$ cat config.mk
export PLATFORM = asap7
export DESIGN_NAME = clock_divider_prog
export DESIGN_NICKNAME = d
export VERILOG_FILES = /design/src/rtl/clock_divider_prog.sv
export SDC_FILE = /design/constraint.sdc
export NUM_CORES = 1
export LEC_CHECK = 0
export CAP_MARGIN = 10
export CORE_MARGIN = 1
export CORE_UTILIZATION = 55
export CORNER = WC
export CTS_CLUSTER_DIAMETER = 30
export CTS_CLUSTER_SIZE = 24
export DETAILED_ROUTE_END_ITERATION = 10
export DONT_BUFFER_PORTS = 1
export PLACE_DENSITY = 0.79
export SKIP_CTS_REPAIR_TIMING = 1
export SLEW_MARGIN = 20
export SYNTH_ARGS = -nofsm -noshare
export SYNTH_HDL_FRONTEND = slang
export SYNTH_SLANG_ARGS = --single-unit
$ cat constraint.sdc
# times in ps, capacitances in fF
create_clock -name clk_high -period 1460 [get_ports clk_high]
set_input_delay 438 -clock clk_high [delete_from_list [all_inputs] [get_ports clk_high]]
set_output_delay 438 -clock clk_high [all_outputs]
set_load 1 [all_outputs]
$ cat src/rtl/clock_divider_prog.sv
// Run-time programmable integer clock divider: produces a divided clock-like
// output and a one-cycle enable strobe per period, with glitch-free ratio reload.
module clock_divider_prog #(
  parameter int CNT_W       = 8,
  parameter int DEFAULT_DIV = 8
) (
  input  logic             rst,
  input  logic             clk_high,
  input  logic             run,
  input  logic [CNT_W-1:0] div_num,
  input  logic             div_load,
  output logic             clk_low,
  output logic             enable,
  output logic             cfg_pending,
  output logic             active
);

  typedef enum logic [1:0] {
    IDLE     = 2'd0,
    RUN      = 2'd1,
    STOPPING = 2'd2
  } state_t;

  localparam logic [CNT_W-1:0] DIV_RST = CNT_W'(DEFAULT_DIV);
  localparam logic [CNT_W-1:0] DIV_MIN = CNT_W'(2);
  localparam logic [CNT_W-1:0] ONE     = CNT_W'(1);

  state_t           state, state_nxt;
  logic [CNT_W-1:0] cnt, cnt_nxt;
  logic [CNT_W-1:0] div_act, div_act_nxt;
  logic [CNT_W-1:0] div_shd, div_shd_nxt;
  logic             pend_nxt;
  logic             clk_low_nxt;
  logic             enable_nxt;
  logic [CNT_W-1:0] div_req;
  logic             wrap;

  // Ratios below 2 cannot form a high and a low phase, so they run as 2.
  assign div_req = (div_num < DIV_MIN) ? DIV_MIN : div_num;
  assign wrap    = (state != IDLE) && (cnt == div_act - ONE);
  assign active  = (state != IDLE);

  always_comb begin
    // NOTE: every signal gets a default before any branch so no latch is inferred.
    state_nxt   = state;
    cnt_nxt     = cnt;
    div_act_nxt = div_act;
    div_shd_nxt = div_shd;
    pend_nxt    = cfg_pending;

    unique case (state)
      IDLE: begin
        if (run) state_nxt = RUN;
      end
      RUN: begin
        if (!run) state_nxt = STOPPING;
      end
      STOPPING: begin
        if (run)       state_nxt = RUN;
        else if (wrap) state_nxt = IDLE;
      end
      default: state_nxt = IDLE;
    endcase

    if (state == IDLE) begin
      cnt_nxt = '0;
      if (div_load) div_act_nxt = div_req;
    end else if (wrap) begin
      // Period boundary: a load on this very edge overrides any shadowed ratio.
      cnt_nxt  = '0;
      pend_nxt = 1'b0;
      if (div_load)         div_act_nxt = div_req;
      else if (cfg_pending) div_act_nxt = div_shd;
    end else begin
      cnt_nxt = cnt + ONE;
      if (div_load) begin
        div_shd_nxt = div_req;
        pend_nxt    = 1'b1;
      end
    end

    // Outputs look ahead at next-state values so they can be registered
    // without lagging the counter by a cycle.
    clk_low_nxt = (state_nxt != IDLE) && (cnt_nxt < (div_act_nxt >> 1));
    enable_nxt  = (state_nxt != IDLE) && (cnt_nxt == div_act_nxt - ONE);
  end

  always_ff @(posedge clk_high or negedge rst) begin
    if (!rst) begin
      state       <= IDLE;
      cnt         <= '0;
      div_act     <= DIV_RST;
      div_shd     <= '0;
      cfg_pending <= 1'b0;
      clk_low     <= 1'b0;
      enable      <= 1'b0;
    end else begin
      // NOTE: sequential state uses non-blocking assignments so every register
      // samples the pre-edge values, independent of statement order.
      state       <= state_nxt;
      cnt         <= cnt_nxt;
      div_act     <= div_act_nxt;
      div_shd     <= div_shd_nxt;
      cfg_pending <= pend_nxt;
      clk_low     <= clk_low_nxt;
      enable      <= enable_nxt;
    end
  end

endmodule

$ cat asap7_excerpts/config.mk
# Some lines of asap7/config.mk
# The design's config.mk overrides what is set with ?=.
export DONT_USE_CELLS          = *x1p*_ASAP7* *xp*_ASAP7*
export DONT_USE_CELLS          += SDF* ICG*
export IO_PLACER_H             ?= M4
export IO_PLACER_V             ?= M5
export MIN_ROUTING_LAYER       ?= M2
export MIN_CLK_ROUTING_LAYER   ?= M4
export MAX_ROUTING_LAYER       ?= M7
$ cat asap7_excerpts/tech.lef
# Some lines of asap7/lef/asap7_tech_1x_201209.lef
LAYER M1
  TYPE ROUTING ;
  DIRECTION VERTICAL ;
  PITCH 0.036 ;
  WIDTH 0.018 ;
END M1
LAYER M2
  TYPE ROUTING ;
  DIRECTION HORIZONTAL ;
  WIDTH 0.018 ;
  PITCH 0.045 0.036 ;
END M2
LAYER M3
  TYPE ROUTING ;
  DIRECTION VERTICAL ;
  PITCH 0.036 ;
  WIDTH 0.018 ;
END M3
LAYER M4
  TYPE ROUTING ;
  DIRECTION HORIZONTAL ;
  PITCH 0.048 ;
  WIDTH 0.024 ;
END M4
LAYER M5
  TYPE ROUTING ;
  DIRECTION VERTICAL ;
  PITCH 0.048 ;
  WIDTH 0.024 ;
END M5
LAYER M6
  TYPE ROUTING ;
  DIRECTION HORIZONTAL ;
  PITCH 0.064 ;
  WIDTH 0.032 ;
END M6
LAYER M7
  TYPE ROUTING ;
  DIRECTION VERTICAL ;
  PITCH 0.064 ;
  WIDTH 0.032 ;
  TYPE ROUTING ;
  DIRECTION VERTICAL ;
END M7
# Some lines of asap7/lef/asap7sc7p5t_28_R_1x_220121a.lef
SITE asap7sc7p5t
  CLASS CORE ;
  SIZE 0.054 BY 0.270 ;
END asap7sc7p5t
$ cat asap7_excerpts/setRC.tcl
# Some lines of asap7/setRC.tcl
# Resistance in kohm and capacitance in fF, per um of wire. Final timing uses extracted values instead.
set_layer_rc -layer M2 -resistance 4.62311E-02 -capacitance 1.84542E-01
set_layer_rc -layer M3 -resistance 3.63251E-02 -capacitance 1.53955E-01
set_layer_rc -layer M4 -resistance 2.03083E-02 -capacitance 1.89434E-01
set_layer_rc -layer M5 -resistance 1.93005E-02 -capacitance 1.71593E-01
set_layer_rc -layer M6 -resistance 1.18619E-02 -capacitance 1.76146E-01
set_layer_rc -layer M7 -resistance 1.25311E-02 -capacitance 1.47030E-01
set_wire_rc -signal -resistance 3.23151E-02 -capacitance 1.73323E-01
set_wire_rc -clock -resistance 5.13971E-02 -capacitance 1.44549E-01
$ cat asap7_excerpts/cells.lib
/* Excerpt of the cell library that the flow read, with its values unchanged. It holds, for a
   selection of cell families, the type with the most instances after synthesis of run 1. Some cells
   of the worst setup path after layout of run 1 are included. Delay tables are given for some arcs
   of that path. Units and nominal conditions, the same in each file, are given once. Everything
   else is left out. */
/* asap7/lib/NLDM/asap7sc7p5t_INVBUF_RVT_SS_nldm_220122.lib.gz */
library (asap7sc7p5t_INVBUF_RVT_SS_nldm_211120) {
  delay_model : table_lookup;
  capacitive_load_unit (1,ff);
  leakage_power_unit : "1pW";
  time_unit : "1ps";
  voltage_unit : "1V";
  nom_temperature : 100;
  nom_voltage : 0.63;
  operating_conditions (PVT_0P63V_100C) {
    process : 1;
    temperature : 100;
    voltage : 0.63;
  }
  cell (INVx1_ASAP7_75t_R) {
    area : 0.04374;
    leakage_power () {
      value : 707.158;
    }
    pin (Y) {
      direction : output;
      function : "!A";
    }
    pin (A) {
      direction : input;
      capacitance : 0.578766;
      rise_capacitance : 0.578766;
      fall_capacitance : 0.578112;
    }
  }
}
/* asap7/lib/NLDM/asap7sc7p5t_OA_RVT_SS_nldm_211120.lib.gz */
library (asap7sc7p5t_OA_RVT_SS_nldm_211120) {
  lu_table_template (delay_template_7x7_x1) {
    variable_1 : input_net_transition;
    variable_2 : total_output_net_capacitance;
  }
  cell (OA211x2_ASAP7_75t_R) {
    area : 0.11664;
    pin (Y) {
      direction : output;
      function : "(A1 * B * C) + (A2 * B * C)";
      timing () {
        related_pin : "A1";
        timing_sense : positive_unate;
        timing_type : combinational;
        cell_rise (delay_template_7x7_x1) {
          index_1 ("5, 10, 20, 40, 80, 160, 320");
          index_2 ("1.44, 2.88, 5.76, 11.52, 23.04, 46.08, 92.16");
          values ( \
            "37.8339, 44.3584, 55.2799, 74.8001, 112.159, 186.04, 333.436", \
            "39.2214, 45.7299, 56.6646, 76.1929, 113.531, 187.435, 334.832", \
            "42.1827, 48.7102, 59.6258, 79.1572, 116.501, 190.413, 337.813", \
            "48.538, 54.9962, 65.9056, 85.4219, 122.854, 196.77, 344.178", \
            "59.4174, 65.9883, 76.9229, 96.4618, 133.893, 207.805, 355.224", \
            "74.2894, 81.0469, 92.1645, 111.841, 149.518, 223.403, 370.828", \
            "94.1479, 101.523, 112.95, 132.903, 170.331, 244.55, 392.209" \
          );
        }
      }
    }
    pin (A1) {
      direction : input;
      capacitance : 0.452518;
      rise_capacitance : 0.450054;
      fall_capacitance : 0.452518;
    }
    pin (A2) {
      direction : input;
      capacitance : 0.481403;
      rise_capacitance : 0.481403;
      fall_capacitance : 0.480953;
    }
    pin (B) {
      direction : input;
      capacitance : 0.364942;
      rise_capacitance : 0.364942;
      fall_capacitance : 0.359935;
    }
    pin (C) {
      direction : input;
      capacitance : 0.375156;
      rise_capacitance : 0.375156;
      fall_capacitance : 0.368269;
    }
  }
}
/* asap7/lib/NLDM/asap7sc7p5t_SEQ_RVT_SS_nldm_220123.lib */
library (asap7sc7p5t_SEQ_RVT_SS_nldm_220123) {
  cell (DFFASRHQNx1_ASAP7_75t_R) {
    area : 0.37908;
    leakage_power () {
      value : 4004.39;
    }
    pin (QN) {
      direction : output;
      function : "IQN";
    }
    pin (CLK) {
      direction : input;
      capacitance : 0.433982;
      rise_capacitance : 0.433982;
      fall_capacitance : 0.433396;
    }
    pin (D) {
      direction : input;
      capacitance : 0.527811;
      rise_capacitance : 0.527811;
      fall_capacitance : 0.521693;
    }
    pin (RESETN) {
      direction : input;
      capacitance : 0.704025;
      rise_capacitance : 0.704025;
      fall_capacitance : 0.701066;
    }
    pin (SETN) {
      direction : input;
      capacitance : 1.02641;
      rise_capacitance : 1.02641;
      fall_capacitance : 1.0259;
    }
    ff (IQN,IQNN) {
      clear : "!SETN";
      clocked_on : "CLK";
      next_state : "!D";
      preset : "!RESETN";
    }
  }
}
/* asap7/lib/NLDM/asap7sc7p5t_SIMPLE_RVT_SS_nldm_211120.lib.gz */
library (asap7sc7p5t_SIMPLE_RVT_SS_nldm_211120) {
  lu_table_template (delay_template_7x7_x1) {
    variable_1 : input_net_transition;
    variable_2 : total_output_net_capacitance;
  }
  cell (AND2x2_ASAP7_75t_R) {
    area : 0.08748;
    leakage_power () {
      value : 2258.46;
    }
    pin (Y) {
      direction : output;
      function : "(A * B)";
    }
    pin (A) {
      direction : input;
      capacitance : 0.447496;
      rise_capacitance : 0.447496;
      fall_capacitance : 0.437154;
    }
    pin (B) {
      direction : input;
      capacitance : 0.490388;
      rise_capacitance : 0.489888;
      fall_capacitance : 0.490388;
    }
  }
  cell (OR4x1_ASAP7_75t_R) {
    area : 0.10206;
    pin (Y) {
      direction : output;
      function : "(A) + (B) + (C) + (D)";
      timing () {
        related_pin : "D";
        timing_sense : positive_unate;
        timing_type : combinational;
        cell_fall (delay_template_7x7_x1) {
          index_1 ("5, 10, 20, 40, 80, 160, 320");
          index_2 ("0.72, 1.44, 2.88, 5.76, 11.52, 23.04, 46.08");
          values ( \
            "56.8821, 63.1783, 73.3117, 90.016, 119.582, 175.923, 287.422", \
            "57.9101, 64.2198, 74.318, 91.0416, 120.609, 176.954, 288.462", \
            "59.705, 66.0229, 76.118, 92.8381, 122.403, 178.752, 290.258", \
            "62.8918, 69.2171, 79.3043, 96.0238, 125.631, 181.93, 293.455", \
            "68.3739, 74.7798, 84.9038, 101.72, 131.353, 187.615, 299.114", \
            "75.2236, 81.9544, 92.5313, 109.861, 140.027, 196.596, 308.073", \
            "85.4376, 92.6479, 103.887, 121.816, 152.666, 209.758, 321.758" \
          );
        }
      }
    }
    pin (A) {
      direction : input;
      capacitance : 0.553988;
      rise_capacitance : 0.553988;
      fall_capacitance : 0.55117;
    }
    pin (B) {
      direction : input;
      capacitance : 0.50988;
      rise_capacitance : 0.503481;
      fall_capacitance : 0.50988;
    }
    pin (C) {
      direction : input;
      capacitance : 0.505853;
      rise_capacitance : 0.497947;
      fall_capacitance : 0.505853;
    }
    pin (D) {
      direction : input;
      capacitance : 0.524946;
      rise_capacitance : 0.515291;
      fall_capacitance : 0.524946;
    }
  }
}
==> Yosys cells after proc, flatten, opt, wreduce, memory -nomap -nowiden <==
Index checks and enable logic that the tools add are counted.
{ "totals": {"wordCells": 42, "latch_bits": 0, "output_inout_bits": 4, "memories": 0, "ram_bits": 0, "mem_bits_ro": 0, "reg_bits": 29, "in_bits": 12} }
{ "op_classes": {"shifts": 0, "n_reduce_logical": 9, "n_lt_le_gt_ge": 2, "addsub": 3, "n_div": 0, "muxes": 15, "mul": 0, "n_eq_ne": 4, "bitwise": 2} }
{ "op_table": {"columns": ["op", "n"], "rows": [
  ["$mux 8", 8],
  ["$eq 8x8->1", 2],
  ["$sub 8x1->8 const B", 2],
  ["$add 8x1->8 const B", 1],
  ["$lt 8x2->1 const B", 1],
  ["$lt 8x7->1", 1],
  ["$mux 2", 4],
  ["$pmux 2 s3", 1],
  ["$reduce_bool 2->1", 3],
  ["$logic_and 1x1->1", 3],
  ["$reduce_and 3->1", 1],
  ["$eq 2x1->1 const B", 1],
  ["$eq 2x2->1 const B", 1],
  ["$logic_not 2->1", 1],
  ["$mux 1", 2],
  ["$not 1->1", 2],
  ["$reduce_and 2->1", 1]
]} }

==> Logic depth before layout (Yosys ltp) <==
Gate-level depths: netlist of run 1.
{ "depth": {"word_depth": 8, "mapped_depth": 15, "depth_no_buf": 12} }

==> Worst setup path after synthesis of run 1 <==
OpenSTA, ideal clock, no wires.
{ "synth_path": {"kind": "input to register", "startpoint": "input div_num[3]", "endpoint": "register enable", "setup_ps": 32.4, "n_path_buf": 1, "setup_slack_ps": 447.2, "t_arrival_ps": 980.3, "cell_stages": 12, "required_time_ps": 1427.6, "cell_sequence": "OR4x1 -> OR4x1 -> AND3x1 -> OR3x1 -> OA33x2 -> NAND2x1 -> AND2x4 -> AND5x1 -> XNOR2x2 -> AOI211x1 -> OA211x2 -> BUFx6f"} }
{ "synth_via": {"elab_chain_cells": 8, "word_cells_on_any_way": 9} }
{ "synth_rtl": {"columns": ["item", "line_no", "source"], "rows": [
  ["start: declaration", "10", "input logic [CNT_W-1:0] div_num,"],
  ["$lt 8x2->1", "39", "assign div_req = (div_num < DIV_MIN) ? DIV_MIN : div_num;"],
  ["$mux 8 *", "39", null],
  ["$mux 8", "72", "if (div_load) div_act_nxt = div_req;"],
  ["$mux 8", "68", "end else if (wrap) begin"],
  ["$mux 8 *", "65", "if (state == IDLE) begin"],
  ["$sub 8x1->8 *", "85", "enable_nxt = (state_nxt != IDLE) && (cnt_nxt == div_act_nxt - ONE);"],
  ["$eq 8x8->1 *", "85", null],
  ["$logic_and 1x1->1 *", "85", null],
  ["via enable_nxt", "34", "logic enable_nxt;"],
  ["end signal: assignment", "106", "enable <= enable_nxt;"],
  ["end: declaration", "13", "output logic enable,"]
]} }
The timed path passes the listed nets; every way through them passes the cells marked *.
A chain may end at the register's enable or synchronous reset.

==> Worst setup path after layout of run 1 <==
{ "layout_path": {"startpoint": "input div_num[3]", "endpoint": "register enable"} }
{ "layout_via": {"elab_chain_cells": 8, "word_cells_on_any_way": 9} }
{ "layout_rtl": {"columns": ["item", "line_no"], "rows": [
  ["$lt 8x2->1", "39"],
  ["$mux 8 *", "39"],
  ["$mux 8", "72"],
  ["$mux 8", "68"],
  ["$mux 8 *", "65"],
  ["$sub 8x1->8 *", "85"],
  ["$eq 8x8->1 *", "85"],
  ["$logic_and 1x1->1 *", "85"]
]} }
Every way passes the cells marked *; elsewhere a longest branch is shown, timed or not.

==> The excerpt's cells in the synthesized netlist of run 1 <==
{ "synth_cells_by_type": {"columns": ["cell_type", "n", "total_area_um2"], "rows": [
  ["INVx1", 36, 1.575],
  ["DFFASRHQNx1", 29, 10.993],
  ["AND2x2", 18, 1.575],
  ["OA211x2", 8, 0.933],
  ["OR4x1", 3, 0.306],
  ["types not in the excerpt (42)", 173, 19.450],
  ["total", 267, 34.832]
]} }

==> Slew, load and delay along the final worst setup path of run 1 <==
With extracted wires. A load is pins plus wire; the timer also models wire resistance, so a delay can differ from the table's value at that load.
{ "layout_launch": {"kind": "input to register", "input_arrival_ps": 438.0} }
{ "layout_arcs": {"columns": ["cell_type", "pins", "edge_in_out", "input_wire_delay_ps", "in_slew_ps", "fanout", "load_fF", "arc_delay_ps", "t_out_ps"], "rows": [
  ["OR4x1", "D to Y", "fall to fall", 0.1, 0.3, 1, 0.85, 57.1, 495.2],
  ["OR4x1", "D to Y", "fall to fall", 0.1, 23.4, 3, 1.87, 69.5, 564.8],
  ["AND3x1", "C to Y", "fall to fall", 0.1, 34.9, 1, 0.70, 32.3, 597.2],
  ["OR3x1", "C to Y", "fall to fall", 0.1, 12.7, 1, 0.65, 44.3, 641.5],
  ["OA33x2", "B1 to Y", "fall to fall", 0.1, 18.5, 1, 0.96, 58.4, 700.0],
  ["NAND2x1", "B to Y", "fall to rise", 0.0, 25.5, 4, 4.05, 41.2, 741.2],
  ["AND2x4", "A to Y", "rise to rise", 0.7, 69.8, 5, 3.64, 43.0, 784.8],
  ["AND5x1", "E to Y", "rise to rise", 0.4, 22.2, 3, 2.10, 71.2, 856.4],
  ["XNOR2x2", "B to Y", "rise to fall", 0.1, 45.8, 1, 0.86, 60.2, 916.8],
  ["AOI211x1", "A2 to Y", "fall to rise", 0.0, 15.8, 1, 0.53, 20.5, 937.3],
  ["OA211x2", "A1 to Y", "rise to rise", 0.0, 30.0, 1, 0.56, 41.4, 978.7]
]} }
{ "layout_path_end": {"t_arrival_ps": 978.7, "required_time_ps": 1508.6, "setup_slack_ps": 529.9} }

==> results.yml, run 1 <==
timing:
  layout_worst_path_cycle_share_pct: 63.7
  setup_viol: 0
  fin_crit_ps: 930
  worst_slew_pin_slew_ps: 181
  fmax_mhz: 1080
  finalHoldViolCount: 0
  slew_viol_final: 0
  fin_skew_ps: 6.83
  finalSetupTns_ps: 0
  slew_headroom_pct: 43.3
  rsz0062_at_grt: "no"
setup_path:
  slowest_stage: "AND5x1"
  critPathMaxFanout: 5
  critical_path_class: "input pin to flop"
  cp_common_cell: "OR4x1"
  cp_slowest_stage_delay_ps: 71
  critical_path_arrival_ps: 979
  worstReg2RegStart: "div_act[1]$_DFF_PN0_"
  crit_path_start_kind: "input pin"
  cp_data_required_time_ps: 1509
  cp_cell_sequence: "OR4x1, OR4x1, AND3x1, OR3x1, OA33x2, NAND2x1, AND2x4, AND5x1, XNOR2x2, AOI211x1, OA211x2"
  crit_path_end_kind: "flop"
  crit_start: "div_num[3]"
  rr_worst_depth: 11
hold_path:
  hp-start: "div_shd[1]$_DFFE_PN0P_"
  hp-class: "flop to flop"
  holdPathStages: 1
floorplanning:
  initial_core_util_pct: 56.4
  core_region_area_um2: 61.7
  die_w_um: 9.96
  die_area_um2: 99.2
  row_count: 29
  die_y_um: 9.96
  io_pins: 16
route:
  avgRoutedWirePerCell_um: 1.99
  drc: 0
  drt_iter0_drc: 52
  wl_m2_um: 238
  drtAntennaViolNets: 0
  vias: 2544
  drt_pre_antenna_iters: 4
  dr_wl_m4_um: 75
  viasPerCell: 7.31
  route.m3.wl_um: 355
  drt-total-wl_um: 692
grt:
  grt.overflow.total: 0
  grt_max_degree: 30
  grt_pass1_vias: 2308
  grt_pass1_wl_um: 1090
  track_usage_pct: 8.78
finish:
  final_cell_mix: "INVx1 (36), DFFASRHQNx1 (29), TIEHIx1 (29)"
  antenna_cells: 0
  drive_gt1_share_pct: 28.3
  syn2layout_area_growth_pct: 6.78
  nets: 302
  final_common_cell: "INVx1"
  fin_cells: 348
power_and_ir_drop:
  ir_worst_vdd_mv: 0.625
  power_density_nw_per_um2: 2320
  p_leak_uw: 0.336
synthesis:
  synthDistinctLibCells: 47
  syn_avg_cell_area_um2: 0.130
  syn_inst: 267
  ys_ff_latch: 29
  yosysSeqAreaShare_pct: 31.6
  netlist_area_um2: 34.8
  ys_warn_count: 1
clock_network:
  clkTransAtPathRegs_ps: 40
  clock_sink_count: 29
  h-tree-depth: 2
  cts-buffers-inserted: 5
  cts_tree: "done"
  worstSkewPairLatency_ps: 76
  clockBufferDepth: 2
  cts_root_buf: "BUFx2"
placed_design:
  dpl.cell_count: 341
  post-dp-hpwl_um: 522
  routabilityCongestion: 0.562
  numPortBuffers: 0
outcome:
  status: "finished clean"
flow_run:
  maxCapViolations: 0
==> report_power, final <==
part           switching [µW]  internal (µW)
combinational            24.3           23.3
sequential               6.20           21.0
clock                    6.10           5.03
==> Yosys cell counts, drive strengths merged <==
cell type,n,area [µm²]
AOI211,3,0.525
XOR2,7,1.14
OR4,3,0.306
OR3,16,1.40
AO21,16,1.41
OA21,15,1.53
AND5,6,0.700
XNOR2,9,1.46
OA33,1,0.146
NOR3,1,0.160
OR5,1,0.117
BUF,12,1.17
NOR2,11,1.02
AND3,15,1.31
OR2,5,0.467
INV,38,1.69
AOI22,3,0.437
AND4,5,0.554
MAJ,1,0.131
AOI21,4,0.467
NAND3,2,0.321
OA211,8,0.933
AND2,19,1.72
DFFASRHQN,29,11.0
AO22,1,0.131
TIEHI,1,0.0437
AOI221,5,1.02
AO221,6,0.904
AO32,2,0.233
NAND2,16,1.46
AO211,1,0.233
OA222,1,0.175
OAI21,2,0.233
OAI22,2,0.292
==> layout make-up <==
class,instances,area [µm²]
clock buffers,7,0.612
fillers,328,24.5
inverters,38,1.69
multi-input cells,187,20.9
flip-flops and latches,29,11.0
well taps,58,1.69
tie cells,29,1.27
==> through the flow <==
step	total power (µW)	utilization [%]	setup WS (ps)	hold slack (ps)	cell area, µm²
3_5_place_dp	75.0	59.3	450	85.5	36.6
4_1_cts	86.1	60.3	534	85.0	37.2
3_3_place_gp	74.7	59.3	457	85.8	36.6
2_1_floorplan	71.3	-	447	80.2	36.1
5_1_grt	89.6	60.3	525	89.8	37.2
6_report	86.4	60.3	530	87.1	37.2
==> sequential cells by signal, summed over array words and instances, names as in the netlist <==
signal	count
cfg_pending	1
clk_low	1
cnt	8
div_act	8
div_shd	8
enable	1
state	2
==> kinds of logic (layout without fill, tap and decap cells) <==
kind of cell | after synthesis | count (layout) | share of synthesized area (%)
compound gates | 70 | 70 | 24.9
xor+xnor | 16 | 16 | 7.45
fa+ha+maj | 1 | 1 | 0.377
buf+inv | 50 | 45 | 8.20
flops | 29 | 29 | 31.6
other cells | 1 | 29 | 0.126
simple gates | 100 | 100 | 27.4
==> metal layers <==
metal | GRT usage [%] | share of wire (%)
M3 | 18.6 | 51
M4 | 2.52 | 11
M7 | 0 | 0
M2 | 18.3 | 34
M6 | 0 | 0
M5 | 2.98 | 3.0
==> worst max-delay path: cells and delay by family <==
| kind | cells | cell delay [ps] |
|---|---|---|
| AND/OR/NAND/NOR | 7 | 359 |
| AO/OA/AOI/OAI | 3 | 120 |
| XOR/XNOR | 1 | 60 |
==> path summary, 6_finish.rpt <==
check / to / slack, ps
worst max-delay path: enable$_DFF_PN0_ / 530
worst min-delay path: div_shd[1]$_DFFE_PN0P_ / 87
worst min register to register: div_shd[1]$_DFFE_PN0P_ / 87
worst max register to register: enable$_DFF_PN0_ / 664
min in group asynchronous: div_act[3]$_DFF_PN1_ / 315
max in group asynchronous: div_act[3]$_DFF_PN1_ / 1106
Note: power is estimated with default switching activity, not from simulation.
==> run 2, diff against run 1 <==
--- a/config.mk
+++ b/config.mk
@@ -13,7 +13,7 @@
 export CTS_CLUSTER_SIZE = 24
 export DETAILED_ROUTE_END_ITERATION = 10
 export DONT_BUFFER_PORTS = 1
-export PLACE_DENSITY = 0.79
+export PLACE_DENSITY = 0.82
 export SKIP_CTS_REPAIR_TIMING = 1
 export SLEW_MARGIN = 20
 export SYNTH_ARGS = -nofsm -noshare
==> constraint.sdc (replaced) <==
# times in ps, capacitances in fF
create_clock -name clk_high -period 810 [get_ports clk_high]
set_input_delay 243 -clock clk_high [delete_from_list [all_inputs] [get_ports clk_high]]
set_output_delay 243 -clock clk_high [all_outputs]
set_load 1 [all_outputs]
==> results.yml, run 2 (synthesized netlist as in run 1, its figures left out) <==
grt:
  track_usage_pct: 8.67
  grt_pass1_vias: 2358
  grt_pass1_wl_um: 1090
  grt.overflow.total: 0
  grt_max_degree: 30
setup_path:
  critPathBufInv: 1
  slowest_stage: "DFFASRHQNx1"
  crit_path_end_kind: "flop"
  crit_path_start_kind: "flop"
  cp_cell_sequence: "XOR2x2, OR4x1, OA211x2, AOI211x1, BUFx2, AND4x2, AOI221x1, AND5x1, XNOR2x2, AOI211x1, OA211x2"
  critical_path_class: "flop to flop"
  cp_data_required_time_ps: 855
  cp_slowest_stage_delay_ps: 120
  cp_top_family: "compound AO/OA/AOI/OAI gates"
  critical_path_arrival_ps: 811
  critPathMaxFanout: 6
timing:
  finalHoldViolCount: 0
  finalHoldWorstSlack_ps: 88.5
  layout_worst_path_cycle_share_pct: 94.5
  finalSetupTns_ps: 0
  fin_crit_ps: 765
  slew_headroom_pct: 43.1
  setup_viol: 0
  worst_slew_pin_slew_ps: 182
  slew_viol_final: 0
  fin_skew_ps: 6.89
  rsz0062_at_grt: "no"
  fmax_mhz: 1310
finish:
  final_cell_mix: "INVx1 (36), DFFASRHQNx1 (29), TIEHIx1 (29)"
  final_area_um2: 38.0
  antenna_cells: 0
  nets: 312
  syn2layout_area_growth_pct: 9.04
  largestRegisters: "cnt: 8 flops, div_act: 8 flops, div_shd: 8 flops"
  drive_gt1_share_pct: 31.0
  final_common_cell: "INVx1"
  fin_util_pct: 61.5
placed_design:
  place_area_um2: 37.4
  post-dp-hpwl_um: 524
  routabilityCongestion: 0.566
  numPortBuffers: 0
clock_network:
  cts-buffers-inserted: 5
  clockBufferDepth: 2
  worstSkewPairLatency_ps: 74
  cts_tree: "done"
  cts_root_buf: "BUFx2"
  h-tree-depth: 2
  clock_sink_count: 29
  clkTransAtPathRegs_ps: 42
route:
  vias: 2565
  drt_pre_antenna_iters: 4
  viasPerCell: 7.16
  drc: 0
  avgRoutedWirePerCell_um: 1.87
  drt_iter0_drc: 88
  drtAntennaViolNets: 0
  drt-total-wl_um: 669
floorplanning:
  initial_core_util_pct: 56.4
  core_region_area_um2: 61.7
  die_area_um2: 99.2
  io_pins: 16
  die_y_um: 9.96
  die_w_um: 9.96
  row_count: 29
power_and_ir_drop:
  ir_worst_vdd_mv: 1.20
  power_density_nw_per_um2: 4180
  p_leak_uw: 0.347
flow_run:
  maxCapViolations: 0
hold_path:
  hp-class: "flop to flop"
outcome:
  status: "finished clean"
## run 2: cell count changes in the layout (fill, tap and decap cells not counted), sizes merged
cell / before / now
BUF: 7 / 17
## run 2: area by class of cell
type / instances / area [µm²]
flip-flops and latches: 29 / 11.0
fillers: 330 / 23.8
tie cells: 29 / 1.27
well taps: 58 / 1.69
inverters: 38 / 1.69
repair buffers: 10 / 0.729
clock buffers: 7 / 0.612
multi-input cells: 187 / 21.0
## run 2: final timing paths
path,end,depth (start not counted),from,slack [ps]
setup / recovery,enable$_DFF_PN0_,11,cnt[5]$_DFF_PN0_,45
min in group asynchronous,div_act[3]$_DFF_PN1_,0,rst,121
hold / removal,div_shd[1]$_DFFE_PN0P_,1,div_shd[1]$_DFFE_PN0P_,89
setup reg to reg,enable$_DFF_PN0_,11,cnt[5]$_DFF_PN0_,45
hold reg to reg,div_shd[1]$_DFFE_PN0P_,1,div_shd[1]$_DFFE_PN0P_,89
max in group asynchronous,div_act[3]$_DFF_PN1_,0,rst,650
## run 2: metal layers
layer	GRT usage, %	vias up	routed length, µm
M1	-	973	-
M3	18.6	157	341
M4	2.48	14	75
M6	0	0	0
M7	0	-	0
M5	2.07	0	14
M2	18.7	1421	237
## run 2: metrics by stage
step                instances  setup WS, ps  power [µW]
finish                    358          44.5         159
floorplan                 295         0.624         129
detailed placement        351          10.1         139
global route              358          25.5         165
global placement          351          17.7         138
CTS                       358          52.0         158
## run 2: power by group
group	total (µW)	switching, µW	internal (µW)
combinational	91.7	46.4	45.0
sequential	47.3	9.34	37.8
clock	19.7	10.6	9.07
==> run 3, diff against run 2 <==
--- a/config.mk
+++ b/config.mk
@@ -13,9 +13,11 @@
 export CTS_CLUSTER_SIZE = 24
 export DETAILED_ROUTE_END_ITERATION = 10
 export DONT_BUFFER_PORTS = 1
-export PLACE_DENSITY = 0.82
+export GPL_TIMING_DRIVEN = 0
+export PLACE_DENSITY_LB_ADDON = 0.2
 export SKIP_CTS_REPAIR_TIMING = 1
 export SLEW_MARGIN = 20
 export SYNTH_ARGS = -nofsm -noshare
 export SYNTH_HDL_FRONTEND = slang
 export SYNTH_SLANG_ARGS = --single-unit
+export TNS_END_PERCENT = 5
==> results.yml, run 3 (synthesized netlist as in run 1, its figures left out) <==
route:
  viasPerCell: 7.18
  drt-total-wl_um: 678
  avgRoutedWirePerCell_um: 1.86
  drt_iter0_drc: 72
  drc: 0
  drt_pre_antenna_iters: 2
  drtAntennaViolNets: 0
  vias: 2622
clock_network:
  clockBufferDepth: 2
  cts_root_buf: "BUFx2"
  clkTransAtPathRegs_ps: 46
  h-tree-depth: 2
  cts-buffers-inserted: 5
  worstSkewPairLatency_ps: 75
  clock_sink_count: 29
  cts_tree: "done"
setup_path:
  cp_data_required_time_ps: 884
  critical_path_class: "flop to flop"
  critPathBufInv: 2
  critical_path_arrival_ps: 854
  crit_path_start_kind: "flop"
  cp_slowest_stage_delay_ps: 121
  slowest_stage: "DFFASRHQNx1"
  cp_cell_sequence: "AND4x2, XNOR2x1, OA211x2, AOI211x1, AO21x2, BUFx6f, AO32x1, OA21x2, OA211x2, OR3x1, OA211x2, OA211x2, BUFx6f"
  critPathMaxFanout: 10
  crit_path_end_kind: "flop"
  cp_top_family: "compound AO/OA/AOI/OAI gates"
  r2r_slack_ps: 30
  cp_common_cell: "OA211x2"
finish:
  final_common_cell: "INVx1"
  final_cell_mix: "INVx1 (36), DFFASRHQNx1 (29), TIEHIx1 (29)"
  largestRegisters: "cnt: 8 flops, div_act: 8 flops, div_shd: 8 flops"
  nFillCells: 329
  syn2layout_area_growth_pct: 12.1
  fin_util_pct: 63.2
  nets: 318
  drive_gt1_share_pct: 32.6
  antenna_cells: 0
  final_area_um2: 39.0
timing:
  layout_worst_path_cycle_share_pct: 96.3
  fin_ws_ps: 29.8
  finalHoldWorstSlack_ps: 84.9
  finalSetupTns_ps: 0
  setup_viol: 0
  fin_skew_ps: 7.20
  slew_viol_final: 0
  fin_crit_ps: 780
  worst_slew_pin_slew_ps: 130
  slew_headroom_pct: 59.3
  finalHoldViolCount: 0
  rsz0062_at_grt: "no"
  fmax_mhz: 1280
hold_path:
  hp-class: "flop to flop"
placed_design:
  dp_slack_ps: -32.1
  place_area_um2: 37.8
  numPortBuffers: 0
  routabilityCongestion: 0.538
  post-dp-hpwl_um: 525
floorplanning:
  initial_core_util_pct: 56.4
  die_y_um: 9.96
  die_w_um: 9.96
  row_count: 29
  core_region_area_um2: 61.7
  io_pins: 16
  die_area_um2: 99.2
power_and_ir_drop:
  pwr-share-comb_pct: 56.8
  switching_share_pct: 40.9
  pwr-share-clk_pct: 15.4
  p_leak_uw: 0.374
  seqPwrFrac_pct: 27.8
  internal_power_uw: 98.2
  ir_worst_vdd_mv: 0.997
  power_density_nw_per_um2: 4270
  switching_power_uw: 68.2
grt:
  track_usage_pct: 8.69
  grt.overflow.total: 0
  grt_pass1_wl_um: 1080
  grt_max_degree: 30
  grt_pass1_vias: 2255
outcome:
  status: "finished clean"
flow_run:
  maxCapViolations: 0
run 3: final cells by class:
type,count,area (µm²),area share [%]
buffer,12,1.17,2.99
clock buffer,7,0.773,1.98
clock inverter,1,0.0875,0.224
inverter,38,1.69,4.33
multi-input combinational,187,21.0,53.8
sequential,29,11.0,28.2
tap,58,1.69,4.33
tie,29,1.27,3.25
timing repair buffer,4,0.379,0.971
run 3: layer usage:
| metal | vias to the layer above | track usage [%] | routed length, µm |
|---|---|---|---|
| M4 | 14 | 1.70 | 73 |
| M1 | 986 | - | - |
| M5 | 0 | 2.16 | 17 |
| M7 | - | 0 | 0 |
| M3 | 174 | 17.6 | 332 |
| M2 | 1448 | 20.6 | 255 |
| M6 | 0 | 0 | 0 |
run 3: final timing paths:
check                                            start                      to  depth (start not counted)
worst min-delay path            div_shd[1]$_DFFE_PN0P_  div_shd[1]$_DFFE_PN0P_                          1
min in group asynchronous                          rst    div_act[3]$_DFF_PN1_                          0
max in group asynchronous                          rst    div_act[3]$_DFF_PN1_                          0
worst min register to register  div_shd[1]$_DFFE_PN0P_  div_shd[1]$_DFFE_PN0P_                          1
worst max register to register    div_act[3]$_DFF_PN1_        enable$_DFF_PN0_                         13
worst max-delay path              div_act[3]$_DFF_PN1_        enable$_DFF_PN0_                         13
run 3: power by group through the flow:
stage          Combinational, µW  Sequential, µW  Clock [µW]
2_1_floorplan               81.4            47.2           0
3_5_place_dp                89.5            49.2           0
4_1_cts                     89.8            48.3        26.0
3_3_place_gp                89.1            48.9           0
5_1_grt                     99.0            47.2        27.1
6_report                    94.7            46.4        25.6
run 3: worst reg2reg max path, stage by stage (launching register included):
cell and delay, ps:
DFFASRHQNx1 121, AND4x2 81, XNOR2x1 38, OA211x2 54, AOI211x1 42, AO21x2 70, BUFx6f 39, AO32x1 59
OA21x2 39, OA211x2 52, OR3x1 42, OA211x2 56, OA211x2 60, BUFx6f 27
run 3: through the flow:
stage	cells	total power, µW
6_report	365	167
5_1_grt	365	173
4_1_cts	361	164
3_5_place_dp	353	139
3_3_place_gp	353	138
2_1_floorplan	295	129
